[src/rtl/minterm_sweep.sv]
// rtl/minterm_sweep.sv - sweeps all input vectors of a 4-input function, captures and checks its truth table
module minterm_sweep #(
    parameter int                     N_IN   = 4,
    parameter int                     SETTLE = 2,
    parameter logic [(1<<N_IN)-1:0]   EXPECT = 16'h001E
) (
    input  logic                      clk,
    input  logic                      rst_n,
    input  logic                      start_i,
    output logic [N_IN-1:0]           vec_o,
    input  logic                      y_i,
    output logic                      busy_o,
    output logic                      done_o,
    output logic [(1<<N_IN)-1:0]      table_o,
    output logic [N_IN:0]             err_cnt_o,
    output logic                      err_valid_o,
    output logic [N_IN-1:0]           first_err_o,
    output logic                      pass_o
);

    localparam int              NV          = 1 << N_IN;
    // Counter value on which the current vector is sampled; SETTLE is limited to 1..255.
    localparam logic [7:0]      SETTLE_LAST = 8'(SETTLE - 1);
    localparam logic [N_IN-1:0] IDX_LAST    = {N_IN{1'b1}};

    typedef enum logic [1:0] {
        S_IDLE  = 2'd0,
        S_SWEEP = 2'd1,
        S_DONE  = 2'd2
    } state_t;

    state_t            state_q;
    logic [N_IN-1:0]   idx_q;
    logic [7:0]        cnt_q;
    logic              busy_q;
    logic              done_q;
    logic [NV-1:0]     table_q;
    logic [N_IN:0]     err_cnt_q;
    logic              err_valid_q;
    logic [N_IN-1:0]   first_err_q;
    logic              pass_q;

    logic              sample_hit;
    logic              miss;
    logic [N_IN:0]     err_cnt_d;

    // Sample strobe, mismatch detect and the error count as it will be after this edge.
    always_comb begin
        sample_hit = 1'b0;
        miss       = 1'b0;
        err_cnt_d  = err_cnt_q;
        if (state_q == S_SWEEP && cnt_q == SETTLE_LAST) begin
            sample_hit = 1'b1;
            miss       = (y_i != EXPECT[idx_q]);
            if (miss) begin
                err_cnt_d = err_cnt_q + 1'b1;
            end
        end
    end

    // Sweep sequencer: idx is the applied vector, so it rests at 0 outside SWEEP.
    always_ff @(posedge clk or negedge rst_n) begin
        if (!rst_n) begin
            state_q     <= S_IDLE;
            idx_q       <= '0;
            cnt_q       <= '0;
            busy_q      <= 1'b0;
            done_q      <= 1'b0;
            table_q     <= '0;
            err_cnt_q   <= '0;
            err_valid_q <= 1'b0;
            first_err_q <= '0;
            pass_q      <= 1'b0;
        end else begin
            case (state_q)
                S_IDLE: begin
                    done_q <= 1'b0;
                    if (start_i) begin
                        state_q     <= S_SWEEP;
                        busy_q      <= 1'b1;
                        idx_q       <= '0;
                        cnt_q       <= '0;
                        table_q     <= '0;
                        err_cnt_q   <= '0;
                        err_valid_q <= 1'b0;
                        first_err_q <= '0;
                        pass_q      <= 1'b0;
                    end
                end
                S_SWEEP: begin
                    if (sample_hit) begin
                        cnt_q          <= '0;
                        table_q[idx_q] <= y_i;
                        err_cnt_q      <= err_cnt_d;
                        if (miss && !err_valid_q) begin
                            err_valid_q <= 1'b1;
                            first_err_q <= idx_q;
                        end
                        idx_q <= idx_q + 1'b1;
                        if (idx_q == IDX_LAST) begin
                            // Last vector: results are final from this edge on.
                            state_q <= S_DONE;
                            busy_q  <= 1'b0;
                            done_q  <= 1'b1;
                            pass_q  <= (err_cnt_d == '0);
                        end
                    end else begin
                        cnt_q <= cnt_q + 8'd1;
                    end
                end
                S_DONE: begin
                    done_q  <= 1'b0;
                    state_q <= S_IDLE;
                end
                default: begin
                    state_q <= S_IDLE;
                    busy_q  <= 1'b0;
                    done_q  <= 1'b0;
                    idx_q   <= '0;
                    cnt_q   <= '0;
                end
            endcase
        end
    end

    assign vec_o       = idx_q;
    assign busy_o      = busy_q;
    assign done_o      = done_q;
    assign table_o     = table_q;
    assign err_cnt_o   = err_cnt_q;
    assign err_valid_o = err_valid_q;
    assign first_err_o = first_err_q;
    assign pass_o      = pass_q;

endmodule

[config.mk]
export PLATFORM = asap7
export DESIGN_NAME = minterm_sweep
export DESIGN_NICKNAME = d
export VERILOG_FILES = /design/src/rtl/minterm_sweep.sv
export SDC_FILE = /design/constraint.sdc
export NUM_CORES = 1
export LEC_CHECK = 0
export BUFFER_PORTS_ARGS = -buffer_cell BUFx2_ASAP7_75t_R
export CAP_MARGIN = 10
export CELL_PAD_IN_SITES_DETAIL_PLACEMENT = 1
export CELL_PAD_IN_SITES_GLOBAL_PLACEMENT = 1
export CORE_MARGIN = 1.5
export CORE_UTILIZATION = 46
export CORNER = TC
export CTS_CLUSTER_DIAMETER = 8
export CTS_CLUSTER_SIZE = 24
export DETAILED_ROUTE_END_ITERATION = 12
export PLACE_DENSITY = 0.78
export SYNTH_ARGS = -nofsm -noshare
export SYNTH_HDL_FRONTEND = slang
export SYNTH_SLANG_ARGS = --single-unit
[constraint.sdc]
# times in ps, capacitances in fF
create_clock -name clk -period 380 [get_ports clk]
set_input_delay 76 -clock clk [delete_from_list [all_inputs] [get_ports clk]]
set_output_delay 76 -clock clk [all_outputs]
set_load 5 [all_outputs]
# == Yosys cells after proc, flatten, opt, wreduce, memory -nomap -nowiden ==
# Memories as Yosys holds them, arrays and structs flattened.
# Cells that the tools add are included.
# classes
n_div,0
n_addsub,3
n_reduce_logical,15
n_lt_le_gt_ge,2
bitwise,1
muxes,41
shifts,0
n_mul,0
n_eq_ne,9
# op_table
operator,n
two-way mux 16 bit,2
case mux 16 bit (2 select lines),1
case mux 8 bit (3 select lines),1
two-way mux 5 bit,4
bitwise mux 16 bit,1
two-way mux 4 bit,4
two-way mux 8 bit,2
two-way mux 1 bit,15
case mux 4 bit (3 select lines),1
AND reduction 4 bit,3
case mux 5 bit (2 select lines),1
AND reduction 3 bit,3
"adder 8 x 1 -> 8 bit, second input constant",1
"equality test 8 x 1 -> 1 bit, second input constant",1
case mux 4 bit (2 select lines),1
two-way mux 2 bit,3
"adder 5 x 1 -> 5 bit, second input constant",1
zero test 5 bit,1
"less-than comparator 4 x 5 -> 1 bit, second input constant",1
"adder 4 x 1 -> 4 bit, second input constant",1
demux 1 bit (select 4 bit),1
"equality test 4 bit, second input constant",1
"greater-or-equal comparator 4 x 1 -> 1 bit, second input constant",1
"inequality test 2 x 1 -> 1 bit, second input constant",2
other kinds (13),18
# word_totals
romBits,16
memories,1
mem_bits_rw,0
latchBits,0
output_inout_bits,33
register_bits,43
# memory_table
name,words,width,rd,rd_clocked_by_memory_dff,wr,line,text
(no name shown),16,1,1,0,0,54,miss = (y_i != EXPECT[idx_q]);

# == Depth between registers and ports, before layout ==
# Gate-level depths: netlist (run 1).
# logic_depth
ltp_word,9
ltp_mapped,8

# == Worst setup path before layout (run 1) ==
# Ideal clock, no wire load.
# synth_path
kind,reg2reg
start,register cnt_q[5]
end,register err_cnt_q[2] (netlist: err_cnt_o[2])
path_slack_ps,85.3
required_ps,361.1
stages_incl_launch_ff,8
path_buffers,1
setup_ps,18.9
arrival_ps,275.8
path_cell_list,DFFASRHQNx1 -> AND4x1 -> AND5x2 -> AND2x2 -> BUFx6f -> OA21x2 -> AND4x1 -> AO21x2
# synth_between
elab_chain_len,5
elab_cells_between_ends,8
# synth_lines
item,line,text
"start, declared",34,logic [7:0] cnt_q;
"start signal, assigned",108,cnt_q <= cnt_q + 8'd1;
equality test 8 x 1 -> 1 bit *,52,if (state_q == S_SWEEP && cnt_q == SETTLE_LAST) begin
logical AND 1 bit *,52,
two-way mux 5 bit or two-way mux 1 bit (tied branches),52,
two-way mux 5 bit or inequality test 2 bit (tied branches),--,
case mux 5 bit (2 select lines) or AND reduction 3 bit (tied branches),--,
"end signal, assigned",94,err_cnt_q <= err_cnt_d;
"end, declared",38,logic [N_IN:0] err_cnt_q;
# Every way passes the cells marked *; elsewhere a longest branch is shown, timed or not. The select of a mux whose other input is x is not followed.
# A chain may end at the register's enable or synchronous reset.

# == Worst setup path after layout (run 1) ==
# layout_path
start,register idx_q[2] (netlist: vec_o[2])
end,register err_cnt_q[2] (netlist: err_cnt_o[2])
# layout_between
elab_chain_len,7
# layout_lines
item,line,text
"start, declared",33,logic [N_IN-1:0] idx_q;
"start signal, assigned",99,idx_q <= idx_q + 1'b1;
memory read (16 x 1 bit),--,
two-way mux 1 bit (not written as such),54,
inequality test 1 bit,54,
two-way mux 5 bit,55,if (miss) begin
two-way mux 5 bit,52,
two-way mux 5 bit,91,if (sample_hit) begin
case mux 5 bit (2 select lines),75,case (state_q)
# Every way passes these cells. The select of a mux whose other input is x is not followed.

==> results of run 1 <==
## where the power goes
group	switching, mW	leakage (nW)	internal (mW)
registers	0.0486	7.15	0.168
clock network	0.0449	0.563	0.0182
logic	0.146	21.6	0.104
total	0.240	29.3	0.290
## synthesized netlist by cell type (2+ instances only)
library cell  count  share of area, %
NAND2x1           8               2.0
AND2x2            9               2.2
AO21x2           13               3.7
BUFx3             7               1.7
OR2x2             3              0.73
OA211x2           5               1.6
INVx1            38               4.7
BUFx6f            2              0.82
AOI21x1          16               5.2
OA21x2           11               3.1
AO22x2            3               1.2
AO21x1           35               8.6
AND2x4            4               1.6
NOR2x1            7               1.7
DFFASRHQNx1      43                46
OAI22x1           4               1.6
BUFx2             3              0.61
OR4x1             2              0.57
AND4x1            2              0.57
AND3x1            9               2.2
OR3x1             9               2.2
AO32x1            4               1.3
OAI21x1           7               2.3
## kinds of logic (layout without fill, tap and decap cells)
family	count (synthesis)	count (layout)	share of synthesized area (%)
compound gates	98	98	28.7
xor+xnor	1	1	0.449
buf+inv	51	86	7.96
flops	43	43	45.6
other cells	1	43	0.122
simple gates	60	60	17.1
## sequential cells by signal (all words and copies together) (netlist names)
register	cells
table_o	16
cnt_q	8
err_cnt_o	5
first_err_o	4
vec_o	4
state_q	2
busy_o	1
done_o	1
err_valid_o	1
pass_o	1
## stage by stage
stage	setup slack, ps	cells
global route	54.5	395
finish	64.6	395
detailed placement	73.7	387
global placement	77.8	387
floorplan	85.3	296
CTS	66.0	395
## metal layers
metal / track usage, % / vias up / share of wire (%)
M3: 13.7 / 116 / 50
M6: 0 / 0 / 0
M5: 1.76 / 0 / 2.7
M2: 16.0 / 1423 / 40
M4: 1.79 / 26 / 7.5
M1: - / 972 / -
M7: 0 / - / 0
## layout make-up
type	instances	area, um^2	area share [%]
tie cells	43	1.88	4.50
multi-input cells	159	16.5	39.6
flip-flops and latches	43	16.3	39.0
clock inverters	2	0.146	0.349
inverters	39	1.72	4.12
repair buffers	39	2.89	6.91
well taps	64	1.87	4.47
clock buffers	6	0.437	1.05
## layout by cell type, fill, tap and decap left out, types with 4 or more instances in the layout
| cell | n |
|---|---|
| DFFASRHQNx1 | 43 |
| TIEHIx1 | 43 |
| BUFx2 | 42 |
| INVx1 | 38 |
| AO21x1 | 35 |
| AOI21x1 | 16 |
| AO21x2 | 13 |
| OA21x2 | 11 |
| AND2x2 | 9 |
| AND3x1 | 9 |
| OR3x1 | 9 |
| NAND2x1 | 8 |
| NOR2x1 | 7 |
| OAI21x1 | 7 |
| OA211x2 | 5 |
| AND2x4 | 4 |
| OAI22x1 | 4 |
| AO32x1 | 4 |
## worst max-delay path by stage
| stage | to | slack (ps) | cells after the start |
|---|---|---|---|
| floorplan | err_cnt_o[2]$_DFFE_PN0P_ | 85 | 7 |
| global placement | err_cnt_o[2]$_DFFE_PN0P_ | 78 | 6 |
| detailed placement | err_cnt_o[2]$_DFFE_PN0P_ | 74 | 6 |
| CTS | err_cnt_o[2]$_DFFE_PN0P_ | 66 | 6 |
| global route | err_cnt_o[2]$_DFFE_PN0P_ | 54 | 6 |
| finish | err_cnt_o[2]$_DFFE_PN0P_ | 65 | 6 |
## worst reg2reg max path: cells and delay by family, from the launching register on
| family | cells | stage delay (ps) |
|---|---|---|
| and+or+nand+nor | 4 | 150 |
| DFF | 1 | 95 |
| AOI/OAI and AO/OA | 2 | 55 |
==> flow_summary_export.csv, run 1 <==
group,metric,value,unit
placed_design,port_buffers,36,
hold_path,hp-start,"start_i",
layout,area_growth,16.9,%
placed_design,dp_hpwl,551,um
global_route,grt_max_degree,44,
synthesis,syn_area,35.7,um^2
clock_tree,cts-buffers-inserted,5,
pwr,powerDensity,12700,nW/um^2
synthesis,syn_area_per_cell,0.141,um^2
hold_path,hold-path-endpoint,"state_q[0]$_DFFE_PN0P_",
worst_setup_path,timing.rr.start,"vec_o[2]$_DFFE_PN0P_",
clock_tree,cts_max_level,2,
layout,fin_area,41.8,um^2
routing,first_iter_violations,31,
timing,finalHoldViolations,0,
worst_setup_path,cp-startpoint,"vec_o[2]$_DFFE_PN0P_",
synthesis,async_reset_ff_share,100,%
layout,diodes,0,
timing,finalCriticalPeriod,315,ps
clock_tree,cts_setup_buffers,0,
pwr,p_total,0.530,mW
worst_setup_path,worstRegToRegCells,6,
clock_tree,ctsHoldBuffers,0,
global_route,grt_pass1_vias,2551,
synthesis,yosysWarnings,1,
synthesis,ys_seq_area_share,45.6,%
worst_setup_path,crit_family,"simple AND/OR/NAND/NOR gates",
timing,finalCritPeriodShare,83.0,%
clock_tree,postCtsResizedCells,0,
worst_setup_path,rrSetupSlack,65,ps
worst_setup_path,path_max_fanout,8,
timing,setup_viol,0,
die,die_h,11.8,um
synthesis,synthCells,254,
die,die_w,11.8,um
synthesis,ys.flop_type,"DFFASRHQNx1",
clock_tree,clk_pin_slew,41,ps
routing,antenna_left,0,
clock_tree,clk_latency,56,ps
die,pin_count,37,
die,dieArea,140,um^2
routing,wl_m2,292,um
worst_setup_path,required,421,ps
die,core-area,75.6,um^2
timing,max_freq,3.17,GHz
die,num_rows,32,
routing,vias,2537,
run,drv_cap,0,
global_route,gr-total-overflow,0,
worst_setup_path,worstReg2RegEnd,"err_cnt_o[2]$_DFFE_PN0P_",
clock_tree,tritoncts,"done",
pwr,peakVddDrop,2.32,mV
worst_setup_path,path_class,"reg -> reg",
worst_setup_path,critPathLaunchType,"flop",
worst_setup_path,max_stage_delay,95,ps
global_route,grt_pass1_wl,1220,um
hold_path,hold_depth,2,
hold_path,holdCritPathClass,"in -> reg",
placed_design,placedInstanceArea,41.2,um^2
worst_setup_path,critical-path-slowest-cell,"DFFASRHQNx1",
run_status,status,"finished clean",
clock_tree,cts_root_buffer,"BUFx2",
timing,finalMaxSlewViolations,0,
timing,fin_skew,5.97,ps
worst_setup_path,end_kind,"flop",
die,initial_core_util,47.3,%
pwr,p_leak,29.3,nW
timing,setup_tns,0,ps
placed_design,globalplace.congestion,0.535,
routing,route.m4.wl,55,um
global_route,grt_use_total,6.80,%
routing,wirelength,736,um
worst_setup_path,crit_chain,"AND2x2 -> NAND2x1 -> AND3x1 -> OA21x2 -> AND4x1 -> AO21x2",
clock_tree,clk_path_buf_depth,2,
routing,m3_length,367,um
worst_setup_path,crit_arrival,357,ps
layout,finalCoreUtilization,55.3,%
clock_tree,clock-sinks,43,
timing,whs,49.8,ps
synthesis,ys_ff_latch,43,
timing,worst_pin_slew,187,ps
routing,vias_per_cell,6.42,
synthesis,ys_types,33,
timing,slew_headroom,41.5,%
worst_setup_path,critPathBufInv,0,
layout,drive_above_1_share,30.8,%
timing,rsz0062_at_grt,"false",
routing,first_pass_iters,3,
layout,nets,334,
routing,drc,0,
routing,wl_per_cell,1.86,um
layout,fillCellCount,570,
(Power assumes the default switching activity.)
==> run 2, diff against run 1 <==
CORE_UTILIZATION = 42   (was 46)
PLACE_DENSITY = 0.75   (was 0.78)
clock period = 270 ps   (was 380 ps; I/O delays follow)
==> flow_summary_export.csv, run 2 (synthesis results as in run 1) <==
group,metric,value,unit
placed_design,dp_hpwl,591,um
timing,whs,26.6,ps
layout,nets,365,
worst_setup_path,required,308,ps
global_route,grt_max_degree,44,
worst_setup_path,crit_family,"simple AND/OR/NAND/NOR gates",
pwr,p_leak,35.3,nW
run_status,status,"complete, but fails checks",
routing,wl_per_cell,1.78,um
worst_setup_path,crit_arrival,311,ps
timing,rsz0062_at_grt,"true",
layout,drive_above_1_share,37.4,%
die,core-area,81.8,um^2
worst_setup_path,crit_chain,"INVx1 -> AND5x2 -> AO21x1 -> AND3x4 -> AND2x4 -> AO21x2",
worst_setup_path,critPathLaunchType,"flop",
layout,fin_cells,427,
worst_setup_path,max_stage_delay,75,ps
clock_tree,clk_path_buf_depth,2,
layout,layout_common_cells,"43 x DFFASRHQNx1, 43 x TIEHIx1, 39 x BUFx2",
routing,vias,2679,
timing,max_freq,3.67,GHz
run_status,violations,"setup timing",
clock_tree,tritoncts,"done",
pwr,p_int,0.476,mW
clock_tree,clk_latency,54,ps
worst_setup_path,critPathBufInv,1,
timing,finalHoldViolations,0,
layout,largest_reg_flops,16,
placed_design,port_buffers,36,
timing,layout_setup_ws,-2.60,ps
pwr,clockPowerShare,12.8,%
pwr,p_seq_share,34.8,%
worst_setup_path,end_kind,"flop",
placed_design,globalplace.congestion,0.535,
clock_tree,cts-buffers-inserted,5,
pwr,powerDensity,18200,nW/um^2
die,die_h,12.2,um
pwr,p_total,0.823,mW
pwr,switchingPower,0.347,mW
clock_tree,ctsHoldBuffers,0,
die,dieArea,149,um^2
timing,worst_pin_slew,200,ps
die,num_rows,33,
timing,fin_skew,4.76,ps
timing,finalCriticalPeriod,273,ps
clock_tree,cts_max_level,2,
layout,finalCoreUtilization,55.2,%
layout,area_growth,26.3,%
global_route,grt_pass1_wl,1230,um
global_route,grt_use_total,6.28,%
timing,setup_tns,-10.5,ps
routing,wl_m2,306,um
pwr,peakVddDrop,3.36,mV
layout,diodes,0,
routing,drc,0,
worst_setup_path,critical-path-slowest-cell,"DFFASRHQNx1",
routing,route.m4.wl,52,um
routing,antenna_left,0,
timing,setup_viol,11,
global_route,gr-total-overflow,0,
timing,finalCritPeriodShare,101,%
timing,finalMaxSlewViolations,0,
clock_tree,clk_pin_slew,37,ps
worst_setup_path,path_max_fanout,7,
routing,first_pass_iters,2,
hold_path,holdCritPathClass,"in -> async",
die,initial_core_util,43.7,%
clock_tree,cts_root_buffer,"BUFx2",
routing,wirelength,761,um
die,pin_count,37,
routing,first_iter_violations,60,
die,die_w,12.2,um
timing,slew_headroom,37.5,%
clock_tree,clock-sinks,43,
worst_setup_path,path_class,"reg -> reg",
run,drv_cap,0,
placed_design,placed_cells,413,
routing,m3_length,385,um
pwr,combPwrFrac,52.5,%
routing,vias_per_cell,6.27,
global_route,grt_pass1_vias,2544,
pwr,power.share.switching,42.2,%
run 2: changes by cell type in the layout (fill, tap and decap cells not counted), sizes merged:
| cell | delta |
|---|---|
| INV | -2 |
| BUF | +32 |
run 2: repair_timing:
item / CTS / global route
cloned: 0 / 0
endpoints found under the hold margin: 0 / 0
pin swaps: 5 / 8
resized for setup: 2 / 5
setup endpoints to repair: 18 / 25
setup buffers: 3 / 4
run 2: final cells by class:
class	count	area, um^2
Timing Repair Buffer	70	5.80
Fill cell	631	36.7
Clock buffer	7	0.744
Inverter	39	1.72
Tap cell	66	1.92
Multi-Input combinational cell	159	16.7
Sequential cell	43	16.3
Tie cell	43	1.88
run 2: per-stage QoR:
stage	area, um^2	setup WS (ps)
floorplan	37.6	-12.4
global placement	43.5	2.16
detailed placement	43.5	0.529
CTS	44.6	-3.16
global route	45.1	-9.81
finish	45.1	-2.60
run 2: final timing paths:
| kind | startpoint | to | slack (ps) | cells after the start |
|---|---|---|---|---|
| min | rst_n | first_err_o[0]$_DFFE_PN0P_ | 27 | 1 |
| max reg2reg | cnt_q[0]$_DFFE_PN0P_ | table_o[1]$_DFFE_PN0P_ | -3 | 6 |
| max in group asynchronous | rst_n | table_o[11]$_DFFE_PN0P_ | 195 | 1 |
| min reg2reg | first_err_o[2]$_DFFE_PN0P_ | first_err_o[2]$_DFFE_PN0P_ | 57 | 1 |
| max | cnt_q[0]$_DFFE_PN0P_ | table_o[1]$_DFFE_PN0P_ | -3 | 6 |
| min in group clk | start_i | state_q[0]$_DFFE_PN0P_ | 31 | 2 |
run 2: worst reg2reg max path: cells and delay by family, from the launching register on:
family | cells | stage delay, ps
buf+inv | 1 | 21
compound gates | 2 | 50
flops | 1 | 75
simple gates | 3 | 111
run 2: routing by layer:
metal	vias up	GRT usage (%)	part of all wire (%)
M2	1518	14.2	40
M1	1033	-	-
M3	105	13.1	51
M7	-	0	0
M5	0	1.42	2.2
M6	0	0	0
M4	23	1.62	6.8
run 2: power groups by stage:
stage	sequential, mW	combinational, mW	clock, mW
floorplan	0.289	0.303	0
global placement	0.292	0.409	0
detailed placement	0.294	0.413	0
CTS	0.287	0.423	0.108
global route	0.291	0.452	0.113
finish	0.286	0.432	0.105
==> run 3, diff against run 2 <==
ABC_AREA = 1   (was unset)
CELL_PAD_IN_SITES_DETAIL_PLACEMENT = unset   (was 1)
CELL_PAD_IN_SITES_GLOBAL_PLACEMENT = unset   (was 1)
CORE_UTILIZATION = 50   (was 42)
PLACE_DENSITY = 0.72   (was 0.75)
==> flow_summary_export.csv, run 3 <==
group,metric,value,unit
timing,max_freq,3.59,GHz
clock_tree,cts-buffers-inserted,5,
clock_tree,clock-sinks,43,
global_route,grt_use_total,6.84,%
pwr,p_total,0.254,mW
synthesis,ys_seq_area_share,42.3,%
synthesis,synth_top_area_share,42.3,%
routing,drc,0,
layout,seq_area,16.3,um^2
layout,fillCellCount,411,
hold_path,holdCritPathClass,"in -> async",
die,die_h,11.8,um
timing,finalCriticalPeriod,278,ps
layout,drive_above_1_share,35.8,%
synthesis,ys_ff_latch,43,
synthesis,synthXorXnorAreaFrac,0.417,%
timing,finalCritPeriodShare,103,%
layout,nets,403,
timing,finalMaxSlewViolations,0,
synthesis,synth_compound_gate_area_share,22.0,%
synthesis,syn_area_per_cell,0.141,um^2
placed_design,globalplace.congestion,0.513,
worst_setup_path,path_class,"reg -> reg",
die,dieArea,139,um^2
synthesis,ys_types,34,
synthesis,synth_comb_area_leader,"simple AND/OR/NAND/NOR gates",
routing,wl_per_cell,1.62,um
synthesis,ys.flop_type,"DFFASRHQNx1",
synthesis,yosysWarnings,1,
pwr,powerDensity,5140,nW/um^2
synthesis,synthSimpleGateAreaFrac,24.0,%
clock_tree,clk_latency,56,ps
synthesis,synthCells,274,
worst_setup_path,critPathLaunchType,"flop",
synthesis,async_reset_ff_share,100,%
timing,slew_headroom,37.8,%
worst_setup_path,crit_arrival,318,ps
placed_design,placedInstanceArea,47.0,um^2
routing,vias,2843,
clock_tree,cts_root_buffer,"BUFx2",
timing,finalHoldViolations,0,
pwr,p_leak,48.7,nW
layout,layout_commonest_cell,"BUFx3",
global_route,grt_pass1_wl,1230,um
routing,vias_per_cell,6.13,
pwr,peakVddDrop,2.24,mV
layout,layout_common_cells,"46 x BUFx3, 43 x DFFASRHQNx1, 43 x TIEHIx1",
global_route,grt_pass1_vias,2626,
global_route,grt_max_degree,44,
layout,multi_input_area,18.1,um^2
run,drv_cap,0,
synthesis,yosys.area_share.adder,0,%
layout,area_growth,28.5,%
global_route,gr-total-overflow,0,
synthesis,synth_common_cells,"45 x INVx1, 43 x DFFASRHQNx1, 25 x OAI21x1",
run_status,status,"complete, but fails checks",
placed_design,dp_hpwl,583,um
routing,first_iter_violations,44,
clock_tree,tritoncts,"done",
worst_setup_path,end_kind,"flop",
routing,first_pass_iters,2,
run_status,violations,"setup timing",
die,num_rows,32,
clock_tree,clk_path_buf_depth,2,
layout,diodes,0,
routing,wirelength,751,um
synthesis,yosys.cell_count.top_type,"INVx1",
placed_design,port_buffers,36,
clock_tree,cts_max_level,2,
clock_tree,clk_pin_slew,40,ps
die,die_w,11.8,um
routing,antenna_left,0,
layout,largest_reg_flops,16,
timing,worst_pin_slew,199,ps
synthesis,yosysTopAreaCell,"DFFASRHQNx1",
synthesis,syn_area,38.5,um^2
timing,rsz0062_at_grt,"true",
layout,fin_area,49.5,um^2
timing,layout_setup_ws,-8.39,ps
worst_setup_path,path_max_fanout,5,
synthesis,yosys-top-cells-area,"DFFASRHQNx1 42%, OAI21x1 7.6%, AO32x1 5.5%, INVx1 5.1%, NAND2x1 4.8%",
die,pin_count,37,
die,initial_core_util,50.9,%
die,core-area,75.6,um^2
timing,fin_skew,5.15,ps
timing,setup_viol,7,
worst_setup_path,required,309,ps
run 3: cell count changes after synthesis, moves of 9 or more:
cell and change:
AOI21x1 -9, NOR2x1 +13, AO21x1 -23, NAND2x1 +13, OAI21x1 +18, AO32x1 +14, AO21x2 -12
run 3: metal layers:
| layer | vias to the layer above | wire (um) | GRT usage (%) |
|---|---|---|---|
| M7 | - | 0 | 0 |
| M6 | 0 | 0 | 0 |
| M5 | 0 | 14 | 1.53 |
| M4 | 20 | 73 | 2.18 |
| M3 | 164 | 388 | 14.6 |
| M2 | 1552 | 275 | 14.8 |
| M1 | 1107 | - | - |
run 3: kinds of logic (layout without fill, tap and decap cells):
group | count (synthesis) | after routing
AND/OR/NAND/NOR | 89 | 89
XOR/XNOR | 1 | 1
other | 1 | 43
AO/OA/AOI/OAI | 75 | 75
buffers and inverters | 65 | 149
flip-flops | 43 | 43
run 3: final cells by class:
cell class,instances,area share (%)
Multi-Input combinational cell,165,36.5
Tie cell,43,3.80
Timing Repair Buffer,86,15.1
Timing Repair inverter,1,0.177
Clock buffer,8,1.97
Sequential cell,43,32.9
Inverter,54,5.66
Tap cell,64,3.77
run 3: worst max-delay path: stages (launching register included):
cell,delay (ps)
DFFASRHQNx1,82
NAND2x2,33
NOR2x2,18
OAI21x1,17
AOI21x1,25
NAND2x1,30
INVx2,11
AOI21x1,18
OAI21x1,14
OAI21x1,13
run 3: timing repair:
action | 4_1_cts | 5_1_grt
cloned | 0 | 1
hold buffers | 0 | 0
pin swaps | 8 | 6
setup buffers | 7 | 2
endpoints found under the hold margin | 0 | 0
setup endpoints to repair | 11 | 30
gates resized for setup | 3 | 13
run 3: power breakdown:
part | internal (mW) | switching [mW] | total, mW
registers | 0.116 | 0 | 0.116
logic | 0.00122 | 0.0106 | 0.0119
clock network | 0.0652 | 0.0615 | 0.127
run 3: final timing paths:
| path | startpoint | endpoint | slack [ps] | cells past startpoint |
|---|---|---|---|---|
| max | vec_o[0]$_DFFE_PN0P_ | pass_o$_DFFE_PN0P_ | -8 | 9 |
| min | rst_n | table_o[5]$_DFFE_PN0P_ | 24 | 1 |
| max reg2reg | vec_o[0]$_DFFE_PN0P_ | pass_o$_DFFE_PN0P_ | -8 | 9 |
| min reg2reg | first_err_o[0]$_DFFE_PN0P_ | first_err_o[0]$_DFFE_PN0P_ | 54 | 1 |
| max in group asynchronous | rst_n | cnt_q[5]$_DFFE_PN0P_ | 198 | 1 |
| min in group clk | start_i | busy_o$_DFFE_PN0P_ | 38 | 3 |
run 3: through the flow:
step	utilization, %	TNS [ps]	hold slack (ps)	worst slack (ps)	std cells
2_1_floorplan	-	-229	32.8	-15.5	316
3_3_place_gp	62.2	-2.90	56.6	-2.90	446
3_5_place_dp	62.2	-16.0	56.7	-10.6	446
4_1_cts	64.7	-26.9	31.5	-5.48	461
5_1_grt	65.5	-205	27.3	-16.9	464
6_report	65.5	-43.6	24.3	-8.39	464
